### config.mk
export PLATFORM = ihp-sg13g2
export DESIGN_NAME = game_state_poller_flat
export DESIGN_NICKNAME = d
export VERILOG_FILES = /design/src/rtl/game_state_poller_if.sv /design/src/rtl/game_state_poller.sv /design/src/flat_wrapper.sv
export SDC_FILE = /design/constraint.sdc
export NUM_CORES = 1
export LEC_CHECK = 0
export ABC_AREA = 1
export BUFFER_PORTS_ARGS = -buffer_cell sg13g2_buf_4
export CORE_ASPECT_RATIO = 0.9
export CORE_UTILIZATION = 47
export DETAILED_ROUTE_END_ITERATION = 6
export PLACE_DENSITY_LB_ADDON = 0.08
export SLEW_MARGIN = 40
export SYNTH_ARGS = -nofsm -noshare
export SYNTH_HDL_FRONTEND = slang
export SYNTH_SLANG_ARGS = --single-unit
### constraint.sdc
create_clock -name VGA_CLK -period 1.22 [get_ports VGA_CLK]
set_clock_uncertainty 0.1 [all_clocks]
set_input_delay 0.244 -clock VGA_CLK [delete_from_list [all_inputs] [get_ports VGA_CLK]]
set_output_delay 0.244 -clock VGA_CLK [all_outputs]
set_load 0.005 [all_outputs]
### src/rtl/game_state_poller_if.sv
// Read-only memory port between the game-state poller and the data/video memory.
// mem_addr is registered by the poller; mem_rd is stable a fixed number of edges later.
interface game_state_poller_if;
  logic [31:0] mem_addr;
  logic [31:0] mem_rd;

  modport master (output mem_addr, input mem_rd);
  modport slave  (input mem_addr, output mem_rd);
endinterface

### src/rtl/game_state_poller.sv
// Sweeps the four game-state words into a shadow set and commits it to the
// drawer-facing outputs only on a frame boundary, so a frame never sees a torn mix.
module game_state_poller #(
  parameter logic [31:0] ADDR_P1_LIVES = 32'h0000_6000,
  parameter logic [31:0] ADDR_P2_LIVES = 32'h0000_7000,
  parameter logic [31:0] ADDR_DOOR1    = 32'h0000_3000,
  parameter logic [31:0] ADDR_DOOR2    = 32'h0000_4000,
  parameter int unsigned READ_LATENCY  = 1
) (
  input  logic                  VGA_CLK,
  input  logic                  reset,
  input  logic                  frame_start,
  game_state_poller_if.master   mem,
  output logic [1:0]            p1_lives,
  output logic [1:0]            p2_lives,
  output logic [1:0]            correct_door_1,
  output logic [1:0]            correct_door_2,
  output logic                  state_valid,
  output logic                  state_changed,
  output logic                  bad_door,
  output logic [1:0]            state_dbg
);

  typedef enum logic [1:0] {
    S_ISSUE   = 2'd0,
    S_WAIT    = 2'd1,
    S_CAPTURE = 2'd2,
    S_PENDING = 2'd3
  } state_t;

  state_t          state;
  logic [2:0]      wait_cnt;
  logic [1:0]      slot;
  logic [3:0][1:0] shadow;
  logic [1:0]      cap_val;
  logic            cap_bad;

  assign state_dbg = state;

  function automatic logic [31:0] slot_addr(input logic [1:0] s);
    case (s)
      2'd0:    slot_addr = ADDR_P1_LIVES;
      2'd1:    slot_addr = ADDR_P2_LIVES;
      2'd2:    slot_addr = ADDR_DOOR1;
      default: slot_addr = ADDR_DOOR2;
    endcase
  endfunction

  // Door slots (2 and 3) never hold 2'b11; such a read is stored as 0 and flagged.
  always_comb begin
    cap_val = mem.mem_rd[1:0];
    cap_bad = 1'b0;
    if (slot[1] && mem.mem_rd[1:0] == 2'b11) begin
      cap_val = 2'b00;
      cap_bad = 1'b1;
    end
  end

  always_ff @(posedge VGA_CLK or posedge reset) begin
    if (reset) begin
      state          <= S_ISSUE;
      mem.mem_addr   <= ADDR_P1_LIVES;
      wait_cnt       <= 3'd0;
      slot           <= 2'd0;
      shadow         <= '0;
      p1_lives       <= 2'b11;
      p2_lives       <= 2'b11;
      correct_door_1 <= 2'b00;
      correct_door_2 <= 2'b00;
      state_valid    <= 1'b0;
      state_changed  <= 1'b0;
      bad_door       <= 1'b0;
    end else begin
      state_changed <= 1'b0;
      case (state)
        S_ISSUE: begin
          mem.mem_addr <= slot_addr(slot);
          wait_cnt     <= 3'(READ_LATENCY);
          state        <= S_WAIT;
        end
        // Leaving on the cycle the count reaches zero gives exactly READ_LATENCY WAIT cycles.
        S_WAIT: begin
          wait_cnt <= wait_cnt - 3'd1;
          if (wait_cnt <= 3'd1) state <= S_CAPTURE;
        end
        S_CAPTURE: begin
          shadow[slot] <= cap_val;
          if (cap_bad) bad_door <= 1'b1;
          if (slot == 2'd3) begin
            slot  <= 2'd0;
            state <= S_PENDING;
          end else begin
            slot  <= slot + 2'd1;
            state <= S_ISSUE;
          end
        end
        default: begin
          if (frame_start) begin
            p1_lives       <= shadow[0];
            p2_lives       <= shadow[1];
            correct_door_1 <= shadow[2];
            correct_door_2 <= shadow[3];
            state_valid    <= 1'b1;
            state_changed  <= ({correct_door_2, correct_door_1, p2_lives, p1_lives} != shadow);
            state          <= S_ISSUE;
          end
        end
      endcase
    end
  end

endmodule

### src/flat_wrapper.sv
// flat-port wrapper written by rule: the top's interface ports become plain ports
module game_state_poller_flat 
#(
  parameter logic [31:0] ADDR_P1_LIVES = 32'h0000_6000,
  parameter logic [31:0] ADDR_P2_LIVES = 32'h0000_7000,
  parameter logic [31:0] ADDR_DOOR1    = 32'h0000_3000,
  parameter logic [31:0] ADDR_DOOR2    = 32'h0000_4000,
  parameter int unsigned READ_LATENCY  = 1
)
  (VGA_CLK, reset, frame_start, p1_lives, p2_lives, correct_door_1, correct_door_2, state_valid, state_changed, bad_door, state_dbg, mem_mem_addr, mem_mem_rd);
  game_state_poller_if mem_i ();
  input  logic VGA_CLK;
  input  logic reset;
  input  logic frame_start;
  output logic [1:0] p1_lives;
  output logic [1:0] p2_lives;
  output logic [1:0] correct_door_1;
  output logic [1:0] correct_door_2;
  output logic state_valid;
  output logic state_changed;
  output logic bad_door;
  output logic [1:0] state_dbg;
  output wire logic [$bits(mem_i.mem_addr)-1:0] mem_mem_addr;
  input wire logic [$bits(mem_i.mem_rd)-1:0] mem_mem_rd;
  assign mem_mem_addr = mem_i.mem_addr;
  assign mem_i.mem_rd = mem_mem_rd;
  game_state_poller #(.ADDR_P1_LIVES(ADDR_P1_LIVES), .ADDR_P2_LIVES(ADDR_P2_LIVES), .ADDR_DOOR1(ADDR_DOOR1), .ADDR_DOOR2(ADDR_DOOR2), .READ_LATENCY(READ_LATENCY)) u_core (.VGA_CLK(VGA_CLK), .reset(reset), .frame_start(frame_start), .mem(mem_i), .p1_lives(p1_lives), .p2_lives(p2_lives), .correct_door_1(correct_door_1), .correct_door_2(correct_door_2), .state_valid(state_valid), .state_changed(state_changed), .bad_door(bad_door), .state_dbg(state_dbg));
endmodule
# After elaboration in Yosys (flattened, before gate mapping)
# Cells that the tools add are included.
# W data, S select, Z words.
[word_totals]
in_bits = 35
register_bits = 58
[classes]
n_bitwise = 1
order_cmp = 3
reduce_logical = 10
eq_ne = 8
add_sub_neg = 2
muxes = 14
[ops]
columns = ["operator", "n"]
rows = [
  ["$pmux W15 S3", 1],
  ["$mux W2", 6],
  ["$bwmux W8", 1],
  ["$eq A2 B2 Y1 const B", 4],
  ["$ne A8 B8 Y1", 1],
  ["$pmux W2 S3", 1],
  ["$pmux W3 S2", 1],
  ["$reduce_and A2 Y1", 3],
  ["$demux W2 S2", 1],
  ["$eq A2 B1 Y1 const B", 2],
  ["$logic_not A2 Y1", 2],
  ["$reduce_bool A4 Y1", 1],
  ["$le A3 B1 Y1 const B", 1],
  ["$lt A2 B3 Y1 const B", 1],
  ["$mux W1", 3],
  ["$reduce_or A3 Y1", 1],
  ["$sub A3 B1 Y3 const B", 1],
  ["$add A2 B1 Y2 const B", 1],
  ["$ge A2 B1 Y1 const B", 1],
  ["$logic_and A1 B1 Y1", 2],
  ["$ne A2 B1 Y1 const B", 1],
  ["$reduce_bool A2 Y1", 1],
  ["$not A1 Y1", 1],
]

# Longest topological paths before layout
[logic_depth]
word_depth = 5
depth_mapped = 6
depth_no_buf = 6

# Worst setup path after synthesis
# OpenSTA, ideal clock, no wires.
[synth_path]
path_kind = "register to register"
startpoint = "register u_core.state[1], in the netlist u_core.state_dbg[1]"
endpoint = "register u_core.shadow[6] (netlist bit)"
required_time_ns = 0.993
path_slack_ns = 0.347
path_stages_with_launch = 5
arrival_ns = 0.646
cell_sequence = "dfrbpq_1 > nand2_2 > nor3_2 > nand2_1 > o21ai_1"
[synth_via]
elab_chain_cells = 1
[synth_lines]
columns = ["item", "line", "text"]
rows = [
  ["start, declared", "game_state_poller.sv:31", "state_t state;"],
  ["start signal, assigned", "game_state_poller.sv:61", "state <= S_ISSUE;"],
  ["start signal, assigned", "game_state_poller.sv:79", "state <= S_WAIT;"],
  ["start signal, assigned", "game_state_poller.sv:84", "if (wait_cnt <= 3'd1) state <= S_CAPTURE;"],
  ["$eq A2 B2 Y1", "game_state_poller.sv:75", "case (state)"],
  ["end signal, assigned by index", "game_state_poller.sv:87", "shadow[slot] <= cap_val;"],
  ["end, declared", "game_state_poller.sv:34", "logic [3:0][1:0] shadow;"],
]
# Every way passes these cells.
# A chain may end at the register's enable or synchronous reset.

# Worst setup path in the final report
[layout_path]
startpoint = "register u_core.state[1], in the netlist u_core.state_dbg[1]"
endpoint = "register u_core.shadow[0] (netlist bit)"
# The elaborated chain is that of the path after synthesis.

==> flow_metrics.py <==
metrics = {
    "pwr": {
        "p_total_mw": 3.58,
        "comb_power_share_pct": 27.6,
        "peakVddDrop_v": 0.00423,
        "power.share.sequential_pct": 58.3,
        "cellInternalPower_mw": 2.66,
        "power.density_cell_area_nw_per_um2": 1170,
        "power.switching_uw": 922,
        "power_frac_clock_pct": 14.1,
        "power_switching_share_pct": 25.7,
        "power.leakage_nw": 153,
    },
    "sta": {
        "finalMaxSlewViolations": 0,
        "drv_fanout": 0,
        "hold_viol": 0,
        "max_slew.worst_pin.slew_ps": 202,
        "finalSetupViolCount": 0,
        "fmax_mhz": 987,
        "sum_neg_setup_slack_ps": 0,
        "min_period_ps": 1010,
        "timing.slew.headroom_pct": 92.0,
        "unrepaired_setup_endpoints_after_global_routing": "no",
        "timing.final.crit_share_pct": 83.1,
    },
    "clock_network": {
        "post_cts.repair.setup_buffers": 0,
        "numCtsBuffers": 9,
        "cts.root.buffer_cell": "sg13g2_buf_4",
        "clock_tree.htree_level_count": 3,
        "clk_pin_slew_worst_paths_ps": 40,
        "clock_path_buffers": 2,
        "tritoncts_clock_tree": "built",
        "resized_cells_post_cts": 0,
        "cts.hold.buffers_added": 0,
        "clock_latency_reported_for_the_late_side_of_the_worst_skew_pair_ps": 220,
        "cts_sinks": 29,
    },
    "synthesis": {
        "yosys-top-cells-count": "sg13g2_buf_1, sg13g2_dfrbpq_1, sg13g2_nand2_1",
        "yosys.area.top_type": "sg13g2_dfrbpq_1",
        "synth.cell_area_sq_um": 2600,
        "synthFlopType": "sg13g2_dfrbpq_1",
        "ys_warn_count": 1,
        "synth_top_area_share_pct": 54.6,
        "synth.yosys.seq_area_share_pct": 54.6,
        "synthesis.instances": 169,
        "post_synth.cell_area_avg_sq_um": 15.4,
        "synth.area.top_cells": "sg13g2_dfrbpq_1, sg13g2_buf_1, sg13g2_o21ai_1, sg13g2_nand2_1, sg13g2_inv_1",
        "synth_cell_type_count": 22,
        "ys_ff_latch": 29,
    },
    "run_status": {
        "outcome": "complete, no violations",
    },
    "floorplanning": {
        "tap-cell-count": 0,
        "placementRows": 18,
        "initial_utilization_pct": 49.2,
        "die-area_sq_um": 12000,
        "die-width_microns": 113,
        "fp.dieH_microns": 106,
        "core_sq_um": 5290,
        "io_pins": 80,
    },
    "finish": {
        "insertedDiodeCount": 0,
        "final_layout_size_suffix_gt1_share_pct": 17.4,
        "fill_cells": 297,
        "post_layout_net_count": 241,
        "layout-area-overhead-vs-synth_pct": 18.1,
    },
    "setup_path": {
        "cp-end-kind": "register",
        "timing.critical_path.arrival_ps": 1000,
        "ff2ff_path_depth": 4,
        "timing.critical_path.fanout_max": 8,
        "cp_data_required_time_ps": 1200,
        "worst-setup-path-type": "reg -> reg",
        "critical_path.startpoint_type": "register",
    },
    "route": {
        "vias": 1006,
        "routed_wirelength_microns": 4180,
        "antenna_violating_nets_post_route": 0,
        "route.detailed.vias_per_inst": 4.86,
        "drt-pass1-iter-count": 4,
        "detailedRoute.firstIterationViolations": 27,
        "routed_wire_length_per_instance_microns": 20.2,
        "detail_route.drc_violations": 0,
    },
    "global_route": {
        "grt_max_degree": 9,
        "grt_overflow": 0,
        "grt_antenna_before_repair": 0,
        "grt_pass1_vias": 994,
        "groute.usage.overall_pct": 5.16,
        "grt_first_pass_wirelength_microns": 6260,
    },
    "placement": {
        "dp_hpwl_microns": 3280,
        "placement.io_buffers": 20,
        "gp_congestion": 0.487,
    },
    "min_path": {
        "hold_class": "in -> reg",
        "min_path_cells": 3,
    },
    "run": {
        "max_cap_viol_count": 0,
    },
}
[worst paths after layout]
check | startpoint | endpoint | slack, ps
min in group asynchronous | reset | u_core.slot[1] | 230
hold / removal | mem_mem_rd[1] | u_core.shadow[1] | 120
setup / recovery | u_core.state_dbg[1] | u_core.shadow[0] | 210
setup reg to reg | u_core.state_dbg[1] | u_core.shadow[0] | 210
max in group asynchronous | reset | u_core.wait_cnt[1] | 540
hold reg to reg | u_core.state_valid | u_core.state_valid | 190
[worst max-delay path, cell delays in order, from the launching register on]
cell,delay [ps]
sg13g2_dfrbpq_1,270
sg13g2_nand2_2,170
sg13g2_inv_4,50
sg13g2_nand3_1,150
sg13g2_o21ai_1,130
[power groups by stage]
| stage | Clock [mW] | Sequential, mW | Combinational [mW] |
|---|---|---|---|
| floorplan | 0 | 2.06 | 0.647 |
| global placement | 0 | 2.09 | 0.984 |
| detailed placement | 0 | 2.11 | 0.994 |
| CTS | 0.521 | 2.09 | 1.00 |
| global route | 0.564 | 2.12 | 1.12 |
| finish | 0.505 | 2.09 | 0.991 |
[layout by cell type, fill, tap and decap left out, drive strengths merged]
master	Yosys	layout
buf	31	38
tielo	1	29
dfrbpq	29	29
nand2	28	28
inv	24	27
o21ai	22	22
a21oi	6	6
nand3	5	5
xor2	5	5
xnor2	5	5
nor2	5	5
nor3	2	2
nand2b	2	2
nor2b	1	1
mux2	1	1
nand3b	1	1
nand4	1	1
[flip-flops by register name, summed over array words and instances (netlist names), 2 cells and up]
signal                 cells
u_core.correct_door_1      2
u_core.state_dbg           2
u_core.p1_lives            2
u_core.shadow              8
u_core.correct_door_2      2
u_core.slot                2
u_core.mem.mem_addr        3
u_core.wait_cnt            3
u_core.p2_lives            2
[per-layer routing]
metal	routed length [microns]	GRT usage, %	vias to the layer above
Metal5	0	0	-
Metal4	6	0	0
Metal3	1850	8.11	2
Metal2	2320	13.1	432
Metal1	-	-	572
[cell type report]
class / instances / area, sq um / share of cell area, %
flip-flops and latches: 29 / 1420 / 46.2
multi-input cells: 84 / 793 / 25.8
repair buffers: 29 / 356 / 11.6
tie cells: 29 / 210 / 6.85
inverters: 24 / 147 / 4.78
clock buffers: 9 / 131 / 4.25
clock inverters: 3 / 16.3 / 0.531
[per-stage QoR]
| stage | worst slack, ps | util, % | area (sq um) | cells | hold WS [ps] |
|---|---|---|---|---|---|
| floorplan | 168 | - | 2810 | 197 | 171 |
| global placement | 234 | 55.3 | 2930 | 195 | 177 |
| detailed placement | 216 | 55.3 | 2930 | 195 | 181 |
| CTS | 193 | 58.1 | 3070 | 207 | 118 |
| global route | 74.2 | 58.1 | 3070 | 207 | 115 |
| finish | 207 | 58.1 | 3070 | 207 | 123 |
[cells by family (layout without fill, tap and decap cells)]
family,count (synthesis),in the layout,synth area share (%)
AOI/OAI and AO/OA,28,28,9.76
xor gates and xnor gates,10,10,5.58
buffers and inverters,55,65,14.6
DFF,29,29,54.6
muxes,1,1,0.697
other,1,29,0.279
and+or+nand+nor,45,45,14.4
No activity file was read; power rests on OpenSTA's default activity.
